$ cat src/rtl/alu_issue_if.sv
`default_nettype none
// ============================================================================
// alu_issue_if : request/result valid-ready bundle for alu_issue_stage
// Rev 1.0
// ============================================================================
interface alu_issue_if #(
  parameter int DATA_WIDTH = 32,
  parameter int OP_WIDTH   = 4
);
  logic                  in_valid;
  logic                  in_ready;
  logic [OP_WIDTH-1:0]   in_op;
  logic [DATA_WIDTH-1:0] in_a;
  logic [DATA_WIDTH-1:0] in_b;
  logic                  out_valid;
  logic                  out_ready;
  logic [DATA_WIDTH-1:0] out_r;
  logic [OP_WIDTH-1:0]   out_op;

  modport master (
    output in_valid, in_op, in_a, in_b, out_ready,
    input  in_ready, out_valid, out_r, out_op
  );

  modport slave (
    input  in_valid, in_op, in_a, in_b, out_ready,
    output in_ready, out_valid, out_r, out_op
  );
endinterface
`default_nettype wire

$ cat src/rtl/alu_issue_stage.sv
`default_nettype none
// ============================================================================
// alu_issue_stage : request FIFO feeding an external ALU, registered result slot
// Rev 1.0
// ============================================================================
module alu_issue_stage #(
  parameter int DATA_WIDTH = 32,
  parameter int OP_WIDTH   = 4,
  parameter int DEPTH      = 4
) (
  input  logic                       clk,
  input  logic                       rst_n,
  input  logic                       flush,
  alu_issue_if.slave                 bus,
  output logic [OP_WIDTH-1:0]        alu_op,
  output logic [DATA_WIDTH-1:0]      alu_a,
  output logic [DATA_WIDTH-1:0]      alu_b,
  input  logic [DATA_WIDTH-1:0]      alu_r,
  output logic [$clog2(DEPTH+1)-1:0] count
);
  localparam int PTR_W = $clog2(DEPTH);
  localparam int CNT_W = $clog2(DEPTH+1);

  logic [OP_WIDTH-1:0]   mem_op [DEPTH];
  logic [DATA_WIDTH-1:0] mem_a  [DEPTH];
  logic [DATA_WIDTH-1:0] mem_b  [DEPTH];

  logic [PTR_W-1:0]      wr_ptr;
  logic [PTR_W-1:0]      rd_ptr;
  logic                  head_valid;
  logic                  in_ready;
  logic                  push;
  logic                  load;
  logic                  res_valid;
  logic [DATA_WIDTH-1:0] res_r;
  logic [OP_WIDTH-1:0]   res_op;

  // in_ready looks only at the pre-pop occupancy, so a full FIFO never takes a push
  assign head_valid = (count != '0);
  assign in_ready   = (count != CNT_W'(DEPTH));
  assign push       = bus.in_valid & in_ready & ~flush;
  assign load       = head_valid & (~res_valid | bus.out_ready) & ~flush;

  assign bus.in_ready  = in_ready;
  assign bus.out_valid = res_valid;
  assign bus.out_r     = res_r;
  assign bus.out_op    = res_op;

  always_comb begin
    alu_op = '0;
    alu_a  = '0;
    alu_b  = '0;
    if (head_valid) begin
      alu_op = mem_op[rd_ptr];
      alu_a  = mem_a[rd_ptr];
      alu_b  = mem_b[rd_ptr];
    end
  end

  always_ff @(posedge clk) begin
    if (push) begin
      mem_op[wr_ptr] <= bus.in_op;
      mem_a[wr_ptr]  <= bus.in_a;
      mem_b[wr_ptr]  <= bus.in_b;
    end
  end

  always_ff @(posedge clk or negedge rst_n) begin
    if (!rst_n) begin
      wr_ptr <= '0;
      rd_ptr <= '0;
      count  <= '0;
    end else if (flush) begin
      wr_ptr <= '0;
      rd_ptr <= '0;
      count  <= '0;
    end else begin
      if (push) wr_ptr <= wr_ptr + PTR_W'(1);
      if (load) rd_ptr <= rd_ptr + PTR_W'(1);
      if (push && !load)      count <= count + CNT_W'(1);
      else if (!push && load) count <= count - CNT_W'(1);
    end
  end

  // flush drops the slot's valid but keeps the last result visible
  always_ff @(posedge clk or negedge rst_n) begin
    if (!rst_n) begin
      res_valid <= 1'b0;
      res_r     <= '0;
      res_op    <= '0;
    end else if (flush) begin
      res_valid <= 1'b0;
    end else if (load) begin
      res_valid <= 1'b1;
      res_r     <= alu_r;
      res_op    <= alu_op;
    end else if (res_valid && bus.out_ready) begin
      res_valid <= 1'b0;
    end
  end
endmodule
`default_nettype wire
$ cat src/flat_wrapper.sv
// flat-port wrapper written by rule: the top's interface ports become plain ports
module alu_issue_stage_flat 
#(
  parameter int DATA_WIDTH = 32,
  parameter int OP_WIDTH   = 4,
  parameter int DEPTH      = 4
)
  (clk, rst_n, flush, alu_op, alu_a, alu_b, alu_r, count, bus_in_valid, bus_in_op, bus_in_a, bus_in_b, bus_out_ready, bus_in_ready, bus_out_valid, bus_out_r, bus_out_op);
  alu_issue_if #(.DATA_WIDTH(DATA_WIDTH), .OP_WIDTH(OP_WIDTH)) bus_i ();
  input  logic clk;
  input  logic rst_n;
  input  logic flush;
  output logic [OP_WIDTH-1:0] alu_op;
  output logic [DATA_WIDTH-1:0] alu_a;
  output logic [DATA_WIDTH-1:0] alu_b;
  input  logic [DATA_WIDTH-1:0] alu_r;
  output logic [$clog2(DEPTH+1)-1:0] count;
  input wire logic [$bits(bus_i.in_valid)-1:0] bus_in_valid;
  input wire logic [$bits(bus_i.in_op)-1:0] bus_in_op;
  input wire logic [$bits(bus_i.in_a)-1:0] bus_in_a;
  input wire logic [$bits(bus_i.in_b)-1:0] bus_in_b;
  input wire logic [$bits(bus_i.out_ready)-1:0] bus_out_ready;
  output wire logic [$bits(bus_i.in_ready)-1:0] bus_in_ready;
  output wire logic [$bits(bus_i.out_valid)-1:0] bus_out_valid;
  output wire logic [$bits(bus_i.out_r)-1:0] bus_out_r;
  output wire logic [$bits(bus_i.out_op)-1:0] bus_out_op;
  assign bus_i.in_valid = bus_in_valid;
  assign bus_i.in_op = bus_in_op;
  assign bus_i.in_a = bus_in_a;
  assign bus_i.in_b = bus_in_b;
  assign bus_i.out_ready = bus_out_ready;
  assign bus_in_ready = bus_i.in_ready;
  assign bus_out_valid = bus_i.out_valid;
  assign bus_out_r = bus_i.out_r;
  assign bus_out_op = bus_i.out_op;
  alu_issue_stage #(.DATA_WIDTH(DATA_WIDTH), .OP_WIDTH(OP_WIDTH), .DEPTH(DEPTH)) u_core (.clk(clk), .rst_n(rst_n), .flush(flush), .bus(bus_i), .alu_op(alu_op), .alu_a(alu_a), .alu_b(alu_b), .alu_r(alu_r), .count(count));
endmodule
$ cat config.mk
export PLATFORM = ihp-sg13g2
export DESIGN_NAME = alu_issue_stage_flat
export DESIGN_NICKNAME = d
export VERILOG_FILES = /design/src/rtl/alu_issue_if.sv /design/src/rtl/alu_issue_stage.sv /design/src/flat_wrapper.sv
export SDC_FILE = /design/constraint.sdc
export NUM_CORES = 1
export LEC_CHECK = 0
export ABC_CLOCK_PERIOD_IN_PS = 1100
export BUFFER_PORTS_ARGS = -buffer_cell sg13g2_buf_2
export CORE_ASPECT_RATIO = 0.75
export CORE_UTILIZATION = 50
export DETAILED_ROUTE_END_ITERATION = 16
export PLACE_DENSITY = 0.76
export SYNTH_ARGS = -nofsm -noshare
export SYNTH_HDL_FRONTEND = slang
export SYNTH_SLANG_ARGS = --single-unit
$ cat constraint.sdc
create_clock -name clk -period 1.1 [get_ports clk]
set_input_delay 0.11 -clock clk [delete_from_list [all_inputs] [get_ports clk]]
set_output_delay 0.11 -clock clk [all_outputs]
set_load 0.05 [all_outputs]
==> results of run 1 <==
-- metrics by stage --
step	util [%]	total power (uW)	hold WS [ns]	worst slack [ns]	area, um2
final	72.08	37410	0.02951	-0.2686	36620
after global routing	72.08	38560	-0.0006293	-0.3577	36620
after CTS	69.96	37260	0.0007070	-0.3151	35540
after detailed placement	60.42	27280	0.3002	-0.1173	30700
after global placement	60.42	27110	0.2992	-0.1354	30700
after floorplan	-	25460	0.2070	-0.06260	28340
-- final timing paths --
check / cells past startpoint / startpoint / end / slack (ns)
max in group asynchronous: 3 / rst_n / u_core.bus.out_r[3] / 0.76
min reg2reg: 1 / u_core.mem_a[2][18] / u_core.mem_a[2][18] / 0.31
max reg2reg: 7 / u_core.count[0] / u_core.mem_a[0][22] / -0.01
min in group asynchronous: 1 / rst_n / u_core.bus.out_r[7] / 0.05
min: 2 / bus_in_b[23] / u_core.mem_b[1][23] / 0.03
max: 5 / u_core.rd_ptr[0] / alu_b[16] / -0.27
-- critical path: stages (launching register included) --
cell and delay (ns):
dfrbpq_2 0.27, buf_2 0.13, buf_8 0.09, mux4_1 0.25, nor2b_2 0.11, buf_8 0.09
-- flip-flops by register name, indices dropped and copies added (netlist names) --
name                  flops
u_core.bus.out_op         4
u_core.count              3
u_core.mem_a            128
u_core.bus.out_r         32
u_core.mem_b            128
u_core.rd_ptr             2
u_core.bus.out_valid      1
u_core.mem_op            16
u_core.wr_ptr             2
-- timing repair --
| action | in CTS | in global routing |
|---|---|---|
| pin swaps | 4 | 4 |
| hold endpoints to repair | 123 | 25 |
| resized for setup | 197 | 73 |
| hold buffers | 72 | 16 |
| setup endpoints to repair | 216 | 298 |
| setup buffers | 10 | 9 |
-- cell usage in the layout (no fill, tap or decap), types with 5 or more instances in the layout --
cell / synthesis / final
mux4_1: 68 / 68
buf_2: 12 / 164
dlygate4sd3_1: 0 / 88
buf_4: 3 / 16
buf_8: 25 / 123
buf_1: 13 / 30
nor2b_2: 0 / 68
dfrbpq_1: 316 / 311
mux2_1: 312 / 312
buf_16: 12 / 74
dfrbpq_2: 0 / 5
tiehi: 1 / 272
-- area by class of cell --
class,count,area (um2)
clock buffer,49,2027
clock inverter,1,10.89
fill,1919,14180
inverter,4,21.77
multi-input combinational,485,9489
sequential,316,15490
tie,272,1974
timing repair buffer,446,7606
-- power by group through the flow --
stage / sequential [uW] / combinational [uW] / clock, uW
final: 20800 / 7480 / 9100
after global routing: 21100 / 7900 / 9580
after CTS: 20800 / 7240 / 9180
after detailed placement: 20900 / 6340 / 0
after global placement: 20800 / 6270 / 0
after floorplan: 21200 / 4250 / 0
-- synthesized netlist by cell type, drive strengths merged --
library cell,n
nor4,1
dfrbpq,316
mux4,68
nand2,2
nor2,6
buf,65
tiehi,1
a21oi,5
and3,1
nand3,4
nand2b,3
nor2b,71
nor3,3
a22oi,1
mux2,312
xnor2,3
nand4,1
o21ai,2
and2,2
inv,4
-- logic make-up after synthesis --
family,share of synthesized area [%]
other,0.02779
AOI/OAI and AO/OA,0.3056
DFF,59.28
muxes,31.60
and+or+nand+nor,3.252
buffers and inverters,5.371
xor gates and xnor gates,0.1667
-- routing by layer --
metal   routed length, um  vias up
Metal1                  -     4661
Metal2              26720     3961
Metal3              20990       41
Metal4                398        0
Metal5                  0        -
==> reports/results.txt, run 1 <==
die area: 69,620 um2
grt total ovfl: 0
Metal2 Usage GRT: 21.68%
# diodes: 0
Sequential Power Share: 55.7%
failing checks: setup timing
syn avg cell area: 29.98 um2
core area: 50,800 um2
Max Clock Freq: 730.7 MHz
CP Capture Type: output port
chip width: 298.9 um
Remaining DRCs: 0
vias post-DR: 8,663
routing usage on Metal4: 0.03677%
part of the cycle the worst path needs: 124.4%
clock-pin slew on the worst setup and hold paths: 0.03 ns
Crit Path Category: flip-flop to output port
Layout Skew: 0.006745 ns
n_taps: 0
actual slew at the worst max-slew pin: 0.2098 ns
Area Overhead vs Synth: 40.22%
sequential element share of the synthesized area: 59.28%
Port-buffer cells: 213
final wirelength: 48,100 um
VDD IR max: 17.08 mV
setup tns final: -15.32 ns
Die Span Y: 232.9 um
pins over their fanout limit: 0
final setup margin: -0.2686 ns
initial antenna violation count: 0
Synth top area share: 59.28%
RSZ-0062 raised after global routing: true
first-pass GRT wire length: 72,680 um
largest net degree at the start of global routing: 9
leading area contributor after synthesis: dfrbpq_1
CP startpoint kind: flip-flop
cell total after placement: 1,418
final hold violations: 0
Row Count: 51
initial drt markers: 310
clk sinks: 316
initial core utilization: 51.41%
clock network power share: 24.3%
Clock Tree Buf Depth: 3
Synth cell types: 26
filler-free cell count of the finished design: 1,573
Critical Path RT: 0.99 ns
Lkg Pwr: 1.289 uW
share of cells above drive strength 1: 29.05%
remaining antenna violation count: 0
Power Density: 1022 nW/um2
vias per cell: 5.507
Clock H-tree levels: 3
max-cap viol count: 0
detailed placement HPWL: 34,700 um
I/O pin count: 214
critical path arrival: 1.26 ns
min cycle time layout: 1.369 ns
Slew headroom: 91.63%
flops & latches, synth: 316
crit-path max FO: 6
Metal3 usage: 14.40%
Netlist Area Pre-Place: 26,110 um2
CTS buffer count: 49
clock latency on the worst-skew pair: 0.30 ns
switching part of the total: 19.37%
synthesized instance count: 871
Psw: 7247 uW
DRT Pass-1 Iters: 4
Ys Warns: 1
Root Buffer: buf_8
total track usage: 8.855%
CTS tree: built
vias in the first global route: 9,767
Internal Power: 30,160 uW
Max Slew Vio Count: 0
layout net count: 1,679
synth top area cells: dfrbpq_1 59%, mux2_1 22%, mux4_1 9.9%
hold crit path type: primary input to flip-flop
wire per inst: 30.58 um
GPL Wtd Cong: 0.5026
power share of the combinational group: 20.0%
GR peak layer: Metal2
setup violators final: 71
status: complete, but fails checks
(Power assumes the default switching activity.)
==> inputs of run 2 (changes only) <==
==> constraint.sdc (replaced) <==
create_clock -name clk -period 1.1 [get_ports clk]
set_input_delay 0 -clock clk [delete_from_list [all_inputs] [get_ports clk]]
set_output_delay 0 -clock clk [all_outputs]
set_load 0.05 [all_outputs]
==> run 2 against run 1 <==
Compared with the run above:
- the run still ends with setup timing unresolved
- wire length increased by 3.5%
- fmax increased by 11%
- register-to-register slack got worse by 0.07 ns
- sequential share of layout area decreased by 0.76 points
- worst setup slack improved by 0.14 ns
- die area unchanged
- non-clock buffer count increased by 14
- largest power group unchanged
- highest routed layer is now Metal5
==> reports/results.txt, run 2 (synthesized netlist as in run 1, its figures left out) <==
crit-path max FO: 8 (+2)
critical path arrival: 1.23 ns (-0.03 ns)
actual slew at the worst max-slew pin: 0.2411 ns (+0.03133 ns)
R2R Setup Slk: -0.08 ns (-0.07 ns)
I/O pin count: 214 (unchanged)
Row Count: 51 (unchanged)
Layout Skew: 0.004158 ns (-0.002587 ns)
core area: 50,800 um2 (unchanged)
Port-buffer cells: 213 (unchanged)
max-cap viol count: 0 (unchanged)
first-pass GRT wire length: 74,790 um (+2.9%)
CP Capture Type: output port
Critical Path RT: 1.10 ns (+0.11 ns)
n_taps: 0 (unchanged)
initial core utilization: 51.41% (unchanged)
Remaining DRCs: 0 (unchanged)
Metal3 WL: 22,030 um (+5.0%)
Max Clock Freq: 811.5 MHz (+11%)
CTS tree: built
clock latency on the worst-skew pair: 0.31 ns (about the same)
R2R Path Start: u_core.count[0]
CP startpoint kind: flip-flop
remaining antenna violation count: 0 (unchanged)
crit path to: alu_op[2]
Metal4 Wirelength: 315 um (-21%)
Clock H-tree levels: 3 (unchanged)
design area: 37,290 um2 (+1.8%)
Lkg Pwr: 1.269 uW (-1.5%)
Crit Path Category: flip-flop to output port
final wirelength: 49,780 um (+3.5%)
part of the cycle the worst path needs: 112.0% (-12 points)
WL Metal2: 27,410 um (+2.6%)
Worst R2R Path Depth: 8 (+1)
GPL Wtd Cong: 0.4982 (-0.88%)
failing checks: setup timing
total track usage: 9.130% (+0.27 points)
RSZ-0062 raised after global routing: true
R2R Path End: u_core.mem_a[2][14]
detailed placement HPWL: 35,550 um (+2.4%)
share of cells above drive strength 1: 28.29% (-0.76 points)
VDD IR max: 9.657 mV (-43%)
hold crit path type: primary input to flip-flop
setup tns final: -10.75 ns (+4.572 ns)
Slew headroom: 90.38% (-1.2 points)
Root Buffer: buf_8
fill count: 1,852 (-3.5%)
final hold violations: 0 (unchanged)
largest net degree at the start of global routing: 9 (unchanged)
initial antenna violation count: 0 (unchanged)
CTS buffer count: 49 (unchanged)
grt total ovfl: 0 (unchanged)
layout net count: 1,693 (+0.83%)
# diodes: 0 (unchanged)
min cycle time layout: 1.232 ns (-0.1363 ns)
setup violators final: 205 (+190%)
Crit. Startpoint: u_core.rd_ptr[0]
Power Density: 1006 nW/um2 (-1.5%)
vias post-DR: 8,714 (+0.59%)
final setup margin: -0.1323 ns (+0.1363 ns)
Area Overhead vs Synth: 42.80%
Clock Tree Buf Depth: 3 (unchanged)
commonest cells after routing, fill and taps aside: 312 x mux2_1, 310 x dfrbpq_1, 272 x tiehi, 162 x buf_2, 102 x buf_8
pins over their fanout limit: 0 (unchanged)
DRT Pass-1 Iters: 4 (unchanged)
die area: 69,620 um2 (unchanged)
Die Span Y: 232.9 um (unchanged)
clk sinks: 316 (unchanged)
vias per cell: 5.491 (-0.30%)
Max Slew Vio Count: 0 (unchanged)
DP Area: 30,170 um2 (-1.7%)
commonest non-fill, non-tap cell in the layout: mux2_1
vias in the first global route: 9,891 (+1.3%)
initial drt markers: 371 (+20%)
chip width: 298.9 um (unchanged)
status: complete, but fails checks
wire per inst: 31.37 um (+2.6%)
clock-pin slew on the worst setup and hold paths: 0.03 ns (about the same)
## run 2: cell count changes in the layout (fill, tap and decap cells not counted), sizes merged
| cell | change |
|---|---|
| buf | +1 |
| dlygate4sd3 | +13 |
## run 2: worst min path at each step
stage	cells after the start	slack, ns	to	start
after floorplan	0	0.1	u_core.bus.out_op[0]	rst_n
final	5	0.03	u_core.wr_ptr[0]	bus_in_valid
after global placement	2	0.19	u_core.bus.out_r[0]	alu_r[0]
after global routing	5	0.01	u_core.wr_ptr[0]	bus_in_valid
after CTS	5	0.006	u_core.wr_ptr[0]	bus_in_valid
after detailed placement	2	0.19	u_core.bus.out_r[28]	alu_r[28]
## run 2: final cells by class
class,instances,area (um2),share of cell area (%)
clock buffer,49,2027,5.435
sequential,316,15490,41.54
clock inverter,1,10.89,0.02919
tie,272,1974,5.294
multi-input combinational,485,9471,25.40
inverter,4,21.77,0.05839
timing repair buffer,460,8295,22.24
## run 2: power breakdown
| group | total [uW] | switching, uW | internal, uW |
|---|---|---|---|
| clock | 9130 | 3260 | 5880 |
| combinational | 7550 | 2980 | 4560 |
| sequential | 20800 | 1120 | 19700 |
| total | 37500 | 7360 | 30200 |
## run 2: per-stage QoR
stage / utilization, % / instances / hold WS, ns / power, uW / setup WS, ns
2_1_floorplan: - / 1142 / 0.09701 / 25240 / -0.06260
3_3_place_gp: 59.39 / 1410 / 0.1886 / 26880 / -0.03700
3_5_place_dp: 59.39 / 1410 / 0.1902 / 27060 / -0.02715
4_1_cts: 70.10 / 1566 / 0.006376 / 37180 / -0.1669
5_1_grt: 73.41 / 1587 / 0.01157 / 38650 / -0.2327
6_report: 73.41 / 1587 / 0.03232 / 37530 / -0.1323
## run 2: repair_timing
action / in CTS / in global routing
pin swaps: 6 / 6
setup buffers: 5 / 21
cloned: 0 / 0
hold endpoints to repair: 305 / 0
hold buffers: 101 / 0
resized for setup: 251 / 125
endpoints found under the setup margin: 155 / 329
## run 2: worst max-delay path: stages (launching register included)
cell and delay [ns]:
dfrbpq_2 0.24, buf_16 0.11, buf_1 0.09, mux4_1 0.27
nor2b_2 0.12, buf_8 0.09
## run 2: per-layer routing
metal	up-vias	track usage, %	part of all wire [%]
Metal1	4686	-	-
Metal2	3973	21.93	55
Metal3	53	15.21	44
Metal4	2	0	0.63
Metal5	-	0	0.042
==> inputs of run 3 (changes only) <==
CELL_PAD_IN_SITES_DETAIL_PLACEMENT = 1   (was not set)
CELL_PAD_IN_SITES_GLOBAL_PLACEMENT = 1   (was not set)
CORE_UTILIZATION = 45   (was 50)
PLACE_DENSITY = not set   (was 0.76)
PLACE_DENSITY_LB_ADDON = 0.1   (was not set)
==> run 3 against run 2 <==
Compared with the run above:
- the run still ends with setup timing unresolved
- hold slack gained 0.041 ns
- worst setup slack gained 0.040 ns
- register-to-register slack gained 0.06 ns
- combinational power is essentially flat
- clock skew grew 0.0015 ns
- fmax grew 3.4%
==> reports/results.txt, run 3 (synthesized netlist as in run 1, its figures left out) <==
setup tns final: -1.925 ns (+8.824 ns)
R2R Path End: u_core.mem_a[3][29]
Max Clock Freq: 838.9 MHz (+3.4%)
share of cells above drive strength 1: 28.35% (+0.056 points)
Lkg Pwr: 1.456 uW (+15%)
fill count: 2,849 (+54%)
Critical Path RT: 1.10 ns (about the same)
final core utilization: 66.58% (-6.8 points)
DRT Pass-1 Iters: 4 (unchanged)
Clock H-tree levels: 3 (unchanged)
# diodes: 0 (unchanged)
Design Power: 38,330 uW (+2.1%)
actual slew at the worst max-slew pin: 0.2657 ns (+0.02459 ns)
vias post-DR: 8,799 (+0.98%)
worst hold slack: 0.07378 ns (+0.04146 ns)
Root Buffer: buf_16
Worst R2R Path Depth: 8 (unchanged)
CTS tree: built
final hold violations: 0 (unchanged)
initial core utilization: 46.11% (-5.3 points)
R2R Setup Slk: -0.02 ns (+0.06 ns)
Crit Path Category: flip-flop to output port
max-cap viol count: 0 (unchanged)
clock-pin slew on the worst setup and hold paths: 0.02 ns (about the same)
RSZ-0062 raised after global routing: true
core area: 56,630 um2 (+11%)
most used cell, CP: buf_8
critical path arrival: 1.19 ns (-0.04 ns)
Clock Tree Buf Depth: 3 (unchanged)
clk sinks: 316 (unchanged)
failing checks: setup timing
I/O pin count: 214 (unchanged)
GR peak layer: Metal2
layout net count: 1,704 (+0.65%)
die area: 76,290 um2 (+9.6%)
detailed placement HPWL: 37,690 um (+6.0%)
Crit. Startpoint: u_core.rd_ptr[0]
Metal3 usage: 15.44% (+0.23 points)
Layout Skew: 0.005642 ns (+0.001485 ns)
Worst path max stage delay: 0.28 ns (about the same)
crit path to: alu_op[0]
Area Overhead vs Synth: 44.39%
chip width: 313.2 um (+4.8%)
Row Count: 54 (+5.9%)
setup violators final: 75 (-63%)
GPL Wtd Cong: 0.5003 (+0.42%)
CTS buffer count: 49 (unchanged)
cell total after placement: 1,410 (unchanged)
Port-buffer cells: 213 (unchanged)
largest net degree at the start of global routing: 9 (unchanged)
grt total ovfl: 0 (unchanged)
Power Density: 1016 nW/um2 (+1.0%)
final setup margin: -0.09203 ns (+0.04022 ns)
VDD IR max: 17.77 mV (+84%)
commonest non-fill, non-tap cell in the layout: mux2_1
filler-free cell count of the finished design: 1,598 (+0.69%)
remaining antenna violation count: 0 (unchanged)
CP startpoint kind: flip-flop
pins over their fanout limit: 0 (unchanged)
vias in the first global route: 10,333 (+4.5%)
slowest CP cell: mux4_1
crit-path max FO: 7 (-1)
routing usage on Metal4: 0% (unchanged)
R2R Path Start: u_core.count[0]
clock latency on the worst-skew pair: 0.26 ns (-0.05 ns)
initial drt markers: 279 (-25%)
first-pass GRT wire length: 79,650 um (+6.5%)
Metal2 Usage GRT: 21.05% (-0.89 points)
Max Slew Vio Count: 0 (unchanged)
commonest cells after routing, fill and taps aside: 312 x mux2_1, 310 x dfrbpq_1, 272 x tiehi, 159 x buf_2, 105 x buf_16
crit path cell chain: buf_8, buf_8, mux4_1, nor2b_2, buf_8
Remaining DRCs: 0 (unchanged)
CP Capture Type: output port
min cycle time layout: 1.192 ns (-0.04022 ns)
Die Span Y: 243.6 um (+4.6%)
initial antenna violation count: 0 (unchanged)
final wirelength: 53,860 um (+8.2%)
Slew headroom: 89.40% (-0.98 points)
part of the cycle the worst path needs: 108.4% (-3.7 points)
wire per inst: 33.71 um (+7.5%)
hold crit path type: primary input to flip-flop
n_taps: 0 (unchanged)
total track usage: 8.987% (-0.14 points)
status: complete, but fails checks
vias per cell: 5.506 (+0.28%)
run 3: report_power, final:
| part | internal, uW | switching (uW) | total, uW |
|---|---|---|---|
| clock | 6490 | 3390 | 9880 |
| sequential | 19700 | 1130 | 20900 |
| combinational | 4520 | 3060 | 7580 |
| total | 30700 | 7580 | 38300 |
run 3: critical path: cells and delay by family (launching register included):
family	cells	cell delay (ns)
DFF	1	0.21
and+or+nand+nor	1	0.12
buffers and inverters	3	0.30
muxes	1	0.28
run 3: worst min-delay path by stage:
stage	start	end	cells past startpoint
after floorplan	rst_n	u_core.bus.out_op[0]	0
after CTS	bus_in_valid	u_core.wr_ptr[0]	5
final	bus_in_valid	u_core.wr_ptr[0]	5
after detailed placement	alu_r[28]	u_core.bus.out_r[28]	2
after global placement	alu_r[28]	u_core.bus.out_r[28]	2
after global routing	bus_in_valid	u_core.wr_ptr[0]	5
run 3: final cells by class:
type | count | area (um2) | share of cell area [%]
multi-input combinational | 485 | 9468 | 25.11
timing repair buffer | 471 | 8519 | 22.59
inverter | 4 | 21.77 | 0.05774
clock buffer | 49 | 2223 | 5.895
sequential | 316 | 15490 | 41.08
tie | 272 | 1974 | 5.235
clock inverter | 1 | 10.89 | 0.02887
run 3: routing by layer:
layer	routed length [um]	part of all wire [%]
Metal2	28910	54
Metal3	24750	46
Metal4	210	0.39
Metal5	0	0
run 3: timing repair:
| item | 4_1_cts | 5_1_grt |
|---|---|---|
| hold buffers | 102 | 0 |
| pin swaps | 6 | 5 |
| resized for setup | 225 | 170 |
| endpoints found under the hold margin | 306 | 0 |
| setup buffers | 14 | 27 |
| setup endpoints to repair | 176 | 341 |
run 3: stage by stage:
step	worst slack (ns)	area, um2
5_1_grt	-0.1940	37710
6_report	-0.09203	37710
3_3_place_gp	-0.01910	30200
2_1_floorplan	-0.06260	28140
3_5_place_dp	-0.1016	30200
4_1_cts	-0.1459	35730
